--- config.mk ---
export PLATFORM = asap7
export DESIGN_NAME = reaction_timer_fsm
export DESIGN_NICKNAME = d
export VERILOG_FILES = /design/src/rtl/reaction_timer_fsm.sv
export SDC_FILE = /design/constraint.sdc
export NUM_CORES = 1
export LEC_CHECK = 0
export ABC_CLOCK_PERIOD_IN_PS = 380
export BUFFER_PORTS_ARGS = -buffer_cell BUFx4_ASAP7_75t_R
export CELL_PAD_IN_SITES_DETAIL_PLACEMENT = 1
export CELL_PAD_IN_SITES_GLOBAL_PLACEMENT = 2
export CORE_ASPECT_RATIO = 1.4
export CORE_UTILIZATION = 38
export CORNER = TC
export CTS_CLUSTER_DIAMETER = 25
export CTS_CLUSTER_SIZE = 30
export DETAILED_ROUTE_END_ITERATION = 12
export GPL_ROUTABILITY_DRIVEN = 0
export GPL_TIMING_DRIVEN = 1
export PLACE_DENSITY = 0.79
export SYNTH_ARGS = -nofsm -noshare
export SYNTH_HDL_FRONTEND = slang
export SYNTH_SLANG_ARGS = --single-unit
--- constraint.sdc ---
# times in ps, capacitances in fF
create_clock -name clk -period 380 [get_ports clk]
set_input_delay 76 -clock clk [delete_from_list [all_inputs] [get_ports clk]]
set_output_delay 76 -clock clk [all_outputs]
set_load 2 [all_outputs]
--- src/rtl/reaction_timer_fsm.sv ---
// Reaction-time game controller: random wait, stimulus LED, BCD response timing,
// best-time tracking, foul and timeout detection.
module reaction_timer_fsm #(
   parameter int          MIN_DELAY = 1000,
   parameter logic [15:0] MAX_BCD   = 16'h9999
) (
   input  logic        clk,
   input  logic        reset_n,
   input  logic        tick_1ms,
   input  logic        start,
   input  logic        react,
   input  logic [11:0] lfsr_delay,
   output logic        stim_led,
   output logic [15:0] time_bcd,
   output logic [15:0] best_bcd,
   output logic        busy,
   output logic        foul,
   output logic        timeout,
   output logic        new_best
);

   typedef enum logic [2:0] {
      IDLE  = 3'd0,
      WAIT  = 3'd1,
      ARMED = 3'd2,
      DONE  = 3'd3,
      FOUL  = 3'd4
   } state_t;

   state_t      state, state_nxt;
   logic [12:0] wait_cnt, wait_nxt;
   logic [15:0] time_q, time_nxt;
   logic [15:0] best_q, best_nxt;
   logic        to_q, to_nxt;
   logic        nb_q, nb_nxt;

   // Ripple-carry increment over four BCD digits; 9 wraps to 0 and carries.
   function automatic logic [15:0] bcd_inc(input logic [15:0] v);
      logic [15:0] r;
      logic        c;
      r = v;
      c = 1'b1;
      for (int i = 0; i < 4; i++) begin
         if (c) begin
            if (r[4*i +: 4] == 4'd9) begin
               r[4*i +: 4] = 4'd0;
            end else begin
               r[4*i +: 4] = r[4*i +: 4] + 4'd1;
               c           = 1'b0;
            end
         end
      end
      return r;
   endfunction

   always_ff @(posedge clk or negedge reset_n) begin
      if (!reset_n) begin
         state    <= IDLE;
         wait_cnt <= 13'd0;
         time_q   <= 16'h0000;
         best_q   <= 16'h9999;
         to_q     <= 1'b0;
         nb_q     <= 1'b0;
      end else begin
         state    <= state_nxt;
         wait_cnt <= wait_nxt;
         time_q   <= time_nxt;
         best_q   <= best_nxt;
         to_q     <= to_nxt;
         nb_q     <= nb_nxt;
      end
   end

   always_comb begin
      state_nxt = state;
      wait_nxt  = wait_cnt;
      time_nxt  = time_q;
      best_nxt  = best_q;
      to_nxt    = to_q;
      nb_nxt    = 1'b0;
      case (state)
         IDLE, DONE, FOUL: begin
            if (start) begin
               state_nxt = WAIT;
               wait_nxt  = {1'b0, lfsr_delay} + 13'(MIN_DELAY);
               time_nxt  = 16'h0000;
               to_nxt    = 1'b0;
            end
         end
         WAIT: begin
            // A press before the LED lights is a foul, even on the expiry tick.
            if (react) begin
               state_nxt = FOUL;
               time_nxt  = 16'h0000;
            end else if (tick_1ms) begin
               if (wait_cnt == 13'd1) state_nxt = ARMED;
               else                   wait_nxt  = wait_cnt - 13'd1;
            end
         end
         ARMED: begin
            if (react) begin
               state_nxt = DONE;
               if (time_q < best_q) begin
                  best_nxt = time_q;
                  nb_nxt   = 1'b1;
               end
            end else if (tick_1ms) begin
               if (time_q == MAX_BCD) begin
                  state_nxt = DONE;
                  to_nxt    = 1'b1;
               end else begin
                  time_nxt = bcd_inc(time_q);
               end
            end
         end
         default: state_nxt = IDLE;
      endcase
   end

   assign stim_led = (state == ARMED);
   assign busy     = (state == WAIT) || (state == ARMED);
   assign foul     = (state == FOUL);
   assign timeout  = (state == DONE) && to_q;
   assign time_bcd = time_q;
   assign best_bcd = best_q;
   assign new_best = nb_q;

endmodule

; ---- Word level (Yosys, flattened, before mapping)
; Index checks and enable logic that the tools add are counted.
[word_totals]
mem_count = 0
reg_bits = 50
mem_bits_rw = 0
latchBits = 0
out_inout_bits = 37
word_cells = 108
inputBits = 17
romBits = 0
[op_classes]
n_eq_ne = 26
n_reduce_logical = 15
n_div = 0
n_shift = 0
multipliers = 0
add_sub_neg = 6
bitwise_logic = 0
magnitude_cmp = 1
muxes = 51
[ops]
columns = op, n
row1 = $mux 16, 5
row2 = $mux 13, 4
row3 = $pmux 16 s3, 1
row4 = $mux 4, 7
row5 = $pmux 13 s2, 1
row6 = $mux 1, 24
row7 = $mux 3, 7
row8 = $reduce_and 7->1, 3
row9 = $add 4x1->4 const B, 4
row10 = $eq 16x16->1 const B, 1
row11 = $eq 4x4->1 const B, 4
row12 = $lt 16x16->1, 1
row13 = $ne 2x2->1 const B, 8
row14 = $reduce_and 5->1, 3
row15 = $add 12x10->13 const B, 1
row16 = $eq 13x1->1 const B, 1
row17 = $sub 13x1->13 const B, 1
row18 = $ne 3x3->1 const B, 3
row19 = $pmux 3 s3, 1
row20 = $ne 2x1->1 const B, 4
row21 = $eq 3x2->1 const B, 2
row22 = $reduce_and 6->1, 1
row23 = $reduce_bool 2->1, 2
row24 = $eq 3x1->1 const B, 1
row25 = other kinds (9), 9

; ---- Depth between registers and ports, before layout
; Gate-level depths: netlist (run 1).
[depth]
depth_word = 21
depth_mapped = 10
ltp_nobuf = 7

; ---- Worst setup path after synthesis (run 1)
; No wires, ideal clock.
[synth_path]
path_kind = reg-to-reg
start = register state[2]
end = register time_q[15], in the netlist time_bcd[15]
arrival_ps = 314.0
t_required_ps = 352.2
stages_incl_launch_ff = 10
path_slack_ps = 38.2
period_less_slack_ps = 341.8
setup_time_ps = 27.8
n_path_buf = 2
cell_sequence = DFFASRHQNx1 -> INVx1 -> OR3x1 -> BUFx6f -> INVx6 -> AOI221x1 -> OAI21x1 -> BUFx3 -> OR4x1 -> OAI21x1
[synth_between]
elab_chain_len = 4
elab_cells_between_ends = 15
cone_classes = 10 x eq/ne / 1 x mux / 4 x reduce/logical
[synth_lines]
columns = item, line_no
row1 = "start, declared", 30  ; state_t state, state_nxt;
row2 = "start signal, assigned", 65  ; state <= state_nxt;
row3 = $eq 3x3->1 (tied with other cells), 81  ; case (state)
row4 = $reduce_or 3->1, 81
row5 = $ne 2x2->1 (no source line) / $reduce_bool 3->1 (equally long branches), n/a
row6 = $reduce_and 7->1 (no source line), n/a
row7 = "end signal, assigned", 67  ; time_q <= time_nxt;
row8 = "end, declared", 32  ; logic [15:0] time_q, time_nxt;
; Parallel ways exist; a longest one is shown, timed or not.
; A chain may end at the register's enable or synchronous reset.

; ---- Worst setup path after layout (run 1)
[layout_path]
start = register state[0]
end = output busy
[layout_between]
elab_chain_len = 2
elab_cells_between_ends = 3
cone_classes = 2 x eq/ne / 1 x reduce/logical
[layout_lines]
columns = item, line_no
row1 = $eq 3x1->1 / $eq 3x2->1 (equally long branches), 121  ; assign busy = (state == WAIT) || (state == ARMED);
row2 = $logic_or 1x1->1 *, 121
row3 = "end, declared", 16  ; output logic busy,
; Every way passes the cells marked *; elsewhere a longest branch is shown, timed or not.

==> results of run 1 <==
[sequential cells by signal, indices dropped and copies added (netlist names)]
| name | flops |
|---|---|
| to_q | 1 |
| time_bcd | 16 |
| wait_cnt | 13 |
| best_bcd | 16 |
| state | 3 |
| new_best | 1 |
[through the flow]
step | instance area [µm²] | cells
2_1_floorplan | 54.0 | 434
3_3_place_gp | 62.2 | 584
3_5_place_dp | 62.2 | 584
4_1_cts | 62.9 | 591
5_1_grt | 63.1 | 592
6_report | 63.1 | 592
[report_power, final]
group / switching (mW) / internal (mW)
Sequential: 0.0713 / 0.221
Combinational: 0.307 / 0.255
Clock: 0.0494 / 0.0339
[path summary, 6_finish.rpt]
path,depth (start not counted),from,end
worst min register to register,1,best_bcd[1]$_DFFE_PN0P_,best_bcd[1]$_DFFE_PN0P_
worst max-delay path,5,state[0]$_DFFE_PN0P_,busy
max in group asynchronous,1,reset_n,best_bcd[15]$_DFFE_PN1P_
worst min-delay path,1,reset_n,best_bcd[6]$_DFFE_PN0P_
worst max register to register,6,state[1]$_DFFE_PN0P_,time_bcd[13]$_DFFE_PN0P_
min in group clk,3,lfsr_delay[1],wait_cnt[1]$_DFFE_PN0P_
[cells in the mapped netlist, types with 2 or more instances]
library cell / n
AND2x2: 14
AND3x1: 13
AND4x1: 26
AO21x1: 38
AO221x1: 3
AO22x1: 9
AO31x2: 2
AO32x1: 7
AOI21x1: 30
AOI22x1: 10
BUFx2: 16
BUFx3: 5
BUFx6f: 3
DFFASRHQNx1: 50
INVx1: 47
INVx2: 3
NAND2x1: 17
NOR2x1: 6
OA211x2: 10
OA21x2: 9
OAI21x1: 14
OAI22x1: 3
OR3x1: 13
OR4x1: 12
XNOR2x2: 3
XOR2x2: 10
[logic make-up (layout without fill, tap and decap cells)]
logic type / count (synthesis) / in the layout / synth area share [%]
buffers and inverters: 76 / 134 / 8.64
other: 1 / 50 / 0.0844
AO/OA/AOI/OAI: 140 / 140 / 31.4
AND/OR/NAND/NOR: 105 / 105 / 19.3
XOR/XNOR: 13 / 13 / 4.02
flip-flops: 50 / 50 / 36.6
[layout make-up]
type / instances / share of cell area, %
clock buffer: 6 / 1.09
clock inverter: 1 / 0.116
inverter: 52 / 3.86
multi-input combinational: 258 / 45.0
sequential: 50 / 30.1
tap: 100 / 4.62
tie: 50 / 3.47
timing repair buffer: 75 / 11.8
[per-layer routing]
metal  GRT usage, %  wire [µm]  vias to the layer above
M1                -          -                     1550
M2             15.9        413                     2266
M3             19.7        716                      141
M4             1.78         63                       37
M5             2.34         35                        0
M6                0          0                        0
M7                0          0                        -
==> flow_summary_export.csv, run 1 <==
group,metric,value,unit
yosys,synth.top_cell.area_share,36.6,%
routing,wl_per_cell,2.08,µm
routing,wirelength,1230,µm
floorplan,fp.coreArea,133,µm²
sta,min_period,369,ps
floorplan,row_count,50,
layout,final_common_cell,"BUFx4",
pwr,finalPower,0.938,mW
worst_setup_path,slowest_stage,"DFFASRHQNx1",
status,status,"finished clean",
floorplan,chipWidth,11.9,µm
sta,max_slew.worst_pin.slew,141,ps
floorplan,chipHeight,15.8,µm
pwr,max-vdd-ir-drop,4.04,mV
global_routing,grt_start_max_net_pins,51,
yosys,synth_cell_types,38,
placement,io_buffer_count,53,
worst_setup_path,crit_fanout,9,
layout,areaGrowthSynthToFinish,21.7,%
global_routing,grt_overflow,0,
layout,drive_gt1_share,28.5,%
global_routing,grt_pass1_wl,1980,µm
routing,first_iter_violations,59,
worst_setup_path,critPathLaunchType,"flop",
worst_setup_path,critical_path.endpoint_type,"output port",
clock_network,cts_buffers,5,
layout,seq_area,19.0,µm²
worst_setup_path,worst-path-buf-inv,3,
clock_network,cts-root-buf,"BUFx4",
min_path,hp-class,"in -> async",
global_routing,grt_use_total,8.30,%
floorplan,initial_utilization,39.1,%
global_routing,grt_pass1_vias,3951,
sta,fin_skew,3.82,ps
run,maxCapViolations,0,
routing,dr_total_vias,3994,
pwr,p_per_area,14900,nW/µm²
sta,fmax,2710,MHz
yosys,ys_seq_area_share,36.6,%
clock_network,post_cts_resized,0,
worst_setup_path,worst_path_dominant_cell_family,"flip-flops",
yosys,syn_avg_cell_area,0.135,µm²
worst_setup_path,cp.arrival,293,ps
layout,antennaDiodeCount,0,
clock_network,cts_tree,"built",
layout,final_cell_mix,"58 x BUFx4, 50 x DFFASRHQNx1, 50 x TIEHIx1, 47 x INVx1, 38 x AO21x1",
sta,layout_setup_ws,11.3,ps
yosys,synth_cells,385,
placement,place_ws,12.5,ps
placement,dp_hpwl,963,µm
sta,max_slew_margin,55.9,%
floorplan,die_area,188,µm²
yosys,yosysTopAreaCell,"DFFASRHQNx1",
clock_network,clkLatencyLatePin,59,ps
sta,finalHoldViolations,0,
yosys,yosysWarnings,1,
clock_network,cts_num_sinks,50,
worst_setup_path,crit_chain,"INVx4 -> OR3x1 -> BUFx3 -> NAND2x1 -> BUFx4",
worst_setup_path,critPathKind,"reg -> out",
layout,multiInputGateArea,28.4,µm²
sta,rsz0062_at_grt,"false",
yosys,synth.ff_latch_count,50,
worst_setup_path,required,304,ps
sta,holdWs,31.5,ps
routing,drt_pre_antenna_iters,3,
routing,vias_per_cell,6.75,
routing,ant_nets,0,
yosys,synth_async_sr_flop_share,100,%
clock_network,clockBufferDepth,2,
routing,drc_errors,0,
clock_network,cts_setup_buffers,0,
layout,fin_util,47.5,%
clock_network,h-tree-depth,2,
layout,fill_cells,924,
clock_network,cts_hold_buffers,0,
sta,finalSetupViolCount,0,
worst_setup_path,r2r_slack,14,ps
sta,setup_tns,0,ps
worst_setup_path,cpPeakStageDelay,90,ps
yosys,syn_area,51.8,µm²
floorplan,io_pins,54,
yosys,synthTopCellsByArea,"DFFASRHQNx1 37%, AOI21x1 6.8%, AO21x1 6.4%, AND4x1 5.1%, INVx1 4.0%",
clock_network,clk_pin_slew,28,ps
sta,maxSlewViolCount,0,
pwr,power.leakage,47.5,nW
layout,nNetsFinal,509,
yosys,synth-main-ff-cell,"DFFASRHQNx1",
sta,timing.final.crit_share,97.0,%
Power figures use the tool's default switching activity.
==> run 2: changes to the inputs <==
ABC_AREA = 1   (was unset)
HOLD_SLACK_MARGIN = 3.0   (was unset)
PLACE_DENSITY = 0.78   (was 0.79)
==> run 2 against run 1 <==
Count of clock-buffer cells in the layout up 1. Maximum frequency up 1.8%. Via count up 6.1%. Design area up 16%. Non-clock buffer count down 3. Sequential share of layout area down 4.2 points. Synthesized area up 20%. Clock skew up 0.25 ps. Flip-flop and latch count unchanged. Clock power up 18%.
==> flow_summary_export.csv, run 2 <==
group,metric,value,unit
status,status,"finished clean",
yosys,syn_avg_cell_area,0.128,µm²
placement,dp_hpwl,1050,µm
placement,dp.cells,688,
clock_network,clk_pin_slew,30,ps
layout,drive_gt1_share,27.4,%
floorplan,fp.coreArea,160,µm²
pwr,p_switching,0.547,mW
routing,wirelength,1270,µm
routing,first_iter_violations,96,
yosys,synth_cells,486,
sta,fin_skew,4.07,ps
floorplan,chipWidth,12.8,µm
pwr,power.leakage,58.9,nW
sta,timing.final.crit_share,95.3,%
worst_setup_path,required,304,ps
layout,seq_area,19.0,µm²
worst_setup_path,cp.arrival,286,ps
layout,antennaDiodeCount,0,
worst_setup_path,r2r_slack,44,ps
sta,min_period,362,ps
worst_setup_path,reg2reg_from,"state[1]$_DFFE_PN0P_",
worst_setup_path,reg2reg_depth,11,
layout,final_common_cell,"NAND2x1",
clock_network,cts-root-buf,"BUFx4",
global_routing,grt_overflow,0,
yosys,synthTopCellsByArea,"DFFASRHQNx1 30%, NAND2x1 13%, OAI21x1 11%, NAND3x1 5.4%, XOR2x2 5.1%",
yosys,synth.top_cell.area_share,30.4,%
global_routing,grt_start_max_net_pins,51,
layout,fin_util,46.0,%
routing,dr_total_vias,4237,
routing,wl_m4,46,µm
worst_setup_path,crit_fanout,10,
worst_setup_path,reg2reg_to,"time_bcd[15]$_DFFE_PN0P_",
sta,fmax,2760,MHz
worst_setup_path,critPathKind,"reg -> out",
sta,max_slew_margin,55.2,%
global_routing,grt_pass1_vias,4365,
routing,drt_pre_antenna_iters,3,
run,maxCapViolations,0,
clock_network,clockBufferDepth,2,
pwr,clkPwrFrac,9.8,%
routing,vias_per_cell,6.02,
floorplan,row_count,55,
worst_setup_path,critPathLaunchType,"flop",
clock_network,cts_tree,"built",
sta,setup_tns,0,ps
min_path,hp-class,"in -> async",
yosys,synth-main-ff-cell,"DFFASRHQNx1",
yosys,synth_cell_types,34,
routing,wl_m3,748,µm
layout,multiInputGateArea,37.1,µm²
sta,finalSetupViolCount,0,
global_routing,grt_pass1_wl,2100,µm
global_routing,grt_use_total,7.26,%
yosys,yosysTopAreaCell,"DFFASRHQNx1",
layout,areaGrowthSynthToFinish,17.8,%
clock_network,cts_num_sinks,50,
worst_setup_path,critical_path.endpoint_type,"output port",
floorplan,io_pins,54,
routing,top_layer_used,"M5",
pwr,max-vdd-ir-drop,9.76,mV
layout,nNetsFinal,610,
routing,drc_errors,0,
yosys,synth_common_cells,"90 x NAND2x1, 57 x OAI21x1, 52 x INVx1",
worst_setup_path,crit_start,"state[0]$_DFFE_PN0P_",
yosys,ys_seq_area_share,30.4,%
clock_network,cts_buffers,5,
sta,max_slew.worst_pin.slew,143,ps
sta,maxSlewViolCount,0,
floorplan,die_area,220,µm²
yosys,synth.ff_latch_count,50,
sta,finalHoldViolations,0,
pwr,p_seq_share,22.1,%
pwr,p_per_area,13700,nW/µm²
yosys,yosysWarnings,1,
routing,wl_per_cell,1.80,µm
layout,fill_cells,1095,
pwr,p_sw_share,54.4,%
yosys,yosysMostFrequentCell,"NAND2x1",
pwr,p_int,0.458,mW
clock_network,clkLatencyLatePin,59,ps
placement,io_buffer_count,53,
floorplan,initial_utilization,39.0,%
worst_setup_path,critPathCapture,"busy",
floorplan,chipHeight,17.1,µm
layout,final_cell_area,73.4,µm²
routing,wl_m2,434,µm
yosys,syn_area,62.3,µm²
clock_network,h-tree-depth,2,
pwr,finalPower,1.01,mW
pwr,combinationalPowerShare,68.1,%
sta,rsz0062_at_grt,"false",
yosys,synth_async_sr_flop_share,100,%
layout,final_cell_mix,"90 x NAND2x1, 58 x BUFx4, 57 x OAI21x1, 52 x INVx1",
layout,fin_cells,704,
placement,placed_area,71.7,µm²
routing,ant_nets,0,
[run 2: per-layer routing]
metal / track usage, % / vias up
M7: 0 / -
M6: 0 / 0
M5: 1.93 / 0
M4: 1.43 / 36
M3: 17.5 / 106
M2: 13.7 / 2398
M1: - / 1697
[run 2: area by class of cell]
cell class / instances / area share (%)
multi-input combinational: 341 / 50.6
sequential: 50 / 25.8
timing repair buffer: 72 / 9.72
inverter: 73 / 5.15
tap: 110 / 4.37
tie: 50 / 2.98
clock buffer: 7 / 1.21
clock inverter: 1 / 0.119
[run 2: worst max-delay path, cell delays in order, from the launching register on]
cell         delay (ps)
DFFASRHQNx1          77
INVx3                25
NAND2x2              17
NOR2x2               25
INVx2                32
NAND2x1              21
BUFx4                29
[run 2: cells by family (layout without fill, tap and decap cells)]
group / after synthesis / in the layout / share of synthesized area (%)
other: 1 / 50 / 0.0702
buffers and inverters: 94 / 153 / 9.88
adder cells (fa/ha/maj): 2 / 2 / 0.421
XOR/XNOR: 22 / 22 / 5.69
AND/OR/NAND/NOR: 204 / 204 / 33.4
AO/OA/AOI/OAI: 113 / 113 / 20.1
flip-flops: 50 / 50 / 30.4
[run 2: power groups by stage]
stage | Clock (mW) | Combinational, mW | Sequential, mW
finish | 0.0983 | 0.685 | 0.222
detailed placement | 0 | 0.676 | 0.231
CTS | 0.101 | 0.688 | 0.223
global route | 0.105 | 0.724 | 0.226
floorplan | 0 | 0.608 | 0.215
global placement | 0 | 0.668 | 0.231
[run 2: repair_timing]
item / in CTS / in global routing
endpoints found under the setup margin: 1 / 1
setup buffers: 4 / 4
resized for setup: 0 / 1
hold buffers: 0 / 0
[run 2: per-stage QoR]
stage	hold slack, ps	setup slack [ps]
after global placement	57.3	41.4
after detailed placement	57.9	35.8
after floorplan	49.3	75.0
after CTS	38.4	4.47
final	34.0	17.7
after global routing	35.6	3.16
[run 2: worst min-delay path by stage]
stage,start,to,slack (ps),cells after the start
finish,reset_n,best_bcd[13]$_DFFE_PN0P_,34,1
global route,reset_n,new_best$_DFF_PN0_,36,1
CTS,reset_n,new_best$_DFF_PN0_,38,1
detailed placement,to_q$_DFFE_PN0P_,to_q$_DFFE_PN0P_,58,1
global placement,to_q$_DFFE_PN0P_,to_q$_DFFE_PN0P_,57,1
floorplan,reset_n,best_bcd[0]$_DFFE_PN1P_,49,0
==> run 3: changes to the inputs <==
RECOVER_POWER = 50   (was unset)
==> run 3 against run 2 <==
Count of clock-buffer cells in the layout unchanged. Critical endpoint unchanged. Global-route usage unchanged. Sequential power is essentially flat. Setup slack is the same. Wire length unchanged. Largest cell class unchanged. Hold slack improved by 9.2 ps. Clock skew unchanged. Largest power group unchanged.
==> flow_summary_export.csv, run 3 (same netlist as run 2, synthesis figures left out) <==
group,metric,value,unit
floorplan,die_area,220,µm²
worst_setup_path,crit_chain,"INVx3 -> NAND2x2 -> NOR2x2 -> INVx2 -> NAND2x1 -> BUFx4",
worst_setup_path,cp.arrival,286,ps
global_routing,grt_start_max_net_pins,51,
sta,maxSlewViolCount,0,
min_path,holdCritStartpoint,"lfsr_delay[11]",
layout,final_cell_mix,"90 x NAND2x1, 57 x OAI21x1, 57 x BUFx4, 56 x INVx1",
sta,max_slew_margin,21.0,%
worst_setup_path,r2r_slack,44,ps
floorplan,io_pins,54,
status,status,"finished clean",
sta,fmax,2760,MHz
sta,finalHoldViolations,0,
placement,io_buffer_count,53,
sta,setup_tns,0,ps
global_routing,grt_use_total,7.26,%
layout,antennaDiodeCount,0,
worst_setup_path,critPathKind,"reg -> out",
pwr,p_per_area,13700,nW/µm²
sta,max_slew.worst_pin.slew,253,ps
routing,drt_pre_antenna_iters,3,
worst_setup_path,reg2reg_depth,11,
clock_network,clockBufferDepth,2,
worst_setup_path,critPathLaunchType,"flop",
sta,finalSetupViolCount,0,
layout,drive_gt1_share,26.8,%
sta,timing.final.crit_share,95.3,%
clock_network,cts_num_sinks,50,
routing,first_iter_violations,96,
min_path,min_path_cells,3,
clock_network,clk_pin_slew,28,ps
routing,wl_per_cell,1.80,µm
global_routing,grt_pass1_wl,2100,µm
pwr,power.leakage,58.5,nW
routing,wirelength,1270,µm
layout,final_common_cell,"NAND2x1",
global_routing,grt_overflow,0,
global_routing,grt_pass1_vias,4365,
clock_network,cts-root-buf,"BUFx4",
sta,rsz0062_at_grt,"false",
floorplan,chipHeight,17.1,µm
worst_setup_path,required,304,ps
placement,dp_hpwl,1050,µm
run,maxCapViolations,0,
worst_setup_path,cpPeakStageDelay,77,ps
clock_network,cts_tree,"built",
min_path,min_to,"wait_cnt[11]$_DFFE_PN0P_",
layout,fill_cells,1096,
layout,final_cell_area,73.2,µm²
clock_network,clkLatencyLatePin,59,ps
floorplan,fp.coreArea,160,µm²
routing,dr_total_vias,4242,
layout,areaGrowthSynthToFinish,17.6,%
routing,vias_per_cell,6.03,
worst_setup_path,slowest_stage,"DFFASRHQNx1",
placement,placed_area,71.7,µm²
routing,ant_nets,0,
clock_network,cts_buffers,5,
floorplan,initial_utilization,39.0,%
layout,multiInputGateArea,37.1,µm²
worst_setup_path,crit_fanout,10,
worst_setup_path,reg2reg_to,"time_bcd[15]$_DFFE_PN0P_",
sta,min_period,362,ps
worst_setup_path,reg2reg_from,"state[1]$_DFFE_PN0P_",
floorplan,chipWidth,12.8,µm
clock_network,h-tree-depth,2,
layout,nNetsFinal,610,
layout,seq_area,19.0,µm²
clock_network,cts_hold_buffers,0,
worst_setup_path,critical_path.endpoint_type,"output port",
sta,fin_skew,4.07,ps
min_path,hp-class,"in -> reg",
pwr,finalPower,1.00,mW
pwr,max-vdd-ir-drop,9.76,mV
routing,drc_errors,0,
floorplan,row_count,55,
run 3: cell type report:
type | instances | share of cell area (%)
Clock buffer | 7 | 1.21
Clock inverter | 1 | 0.119
Inverter | 73 | 5.00
Multi-Input combinational cell | 341 | 50.7
Sequential cell | 50 | 25.9
Tap cell | 110 | 4.38
Tie cell | 50 | 2.99
Timing Repair Buffer | 72 | 9.70
run 3: where the power goes:
part           internal [mW]  switching, mW
registers              0.174         0.0461
logic                  0.238          0.446
clock network         0.0451         0.0532
total                  0.457          0.546
run 3: metal layers:
metal,vias to the layer above,track usage [%],routed length (µm)
M1,1697,-,-
M2,2403,13.7,435
M3,106,17.5,748
M4,36,1.43,46
M5,0,1.93,36
M6,0,0,0
M7,-,0,0
run 3: stage by stage:
| step | hold WS (ps) | util, % | instances | setup WS (ps) |
|---|---|---|---|---|
| after detailed placement | 57.9 | 44.9 | 688 | 35.8 |
| after global routing | 41.8 | 45.9 | 704 | 3.16 |
| after CTS | 38.4 | 45.7 | 700 | 4.47 |
| after floorplan | 49.3 | - | 535 | 75.0 |
| after global placement | 57.3 | 44.9 | 688 | 41.4 |
| final | 43.2 | 45.9 | 704 | 17.7 |
run 3: critical path, delay by kind of cell (launching register included):
| kind | cells | cell delay, ps |
|---|---|---|
| flops | 1 | 77 |
| simple gates | 3 | 63 |
| buf+inv | 3 | 86 |
run 3: timing repair:
item                                    CTS  global route
setup buffers                             4             4
pin swaps                                 0             0
endpoints found under the hold margin     0             0
endpoints found under the setup margin    1             1
gates resized for setup                   0             1
run 3: how the worst max path moves through the flow:
stage / cells past startpoint / end / startpoint
final: 6 / busy / state[0]$_DFFE_PN0P_
after global routing: 6 / busy / state[0]$_DFFE_PN0P_
after CTS: 7 / busy / state[1]$_DFFE_PN0P_
after detailed placement: 9 / best_bcd[8]$_DFFE_PN1P_ / state[2]$_DFFE_PN0P_
after global placement: 9 / best_bcd[8]$_DFFE_PN1P_ / state[2]$_DFFE_PN0P_
after floorplan: 10 / time_bcd[12]$_DFFE_PN0P_ / state[1]$_DFFE_PN0P_
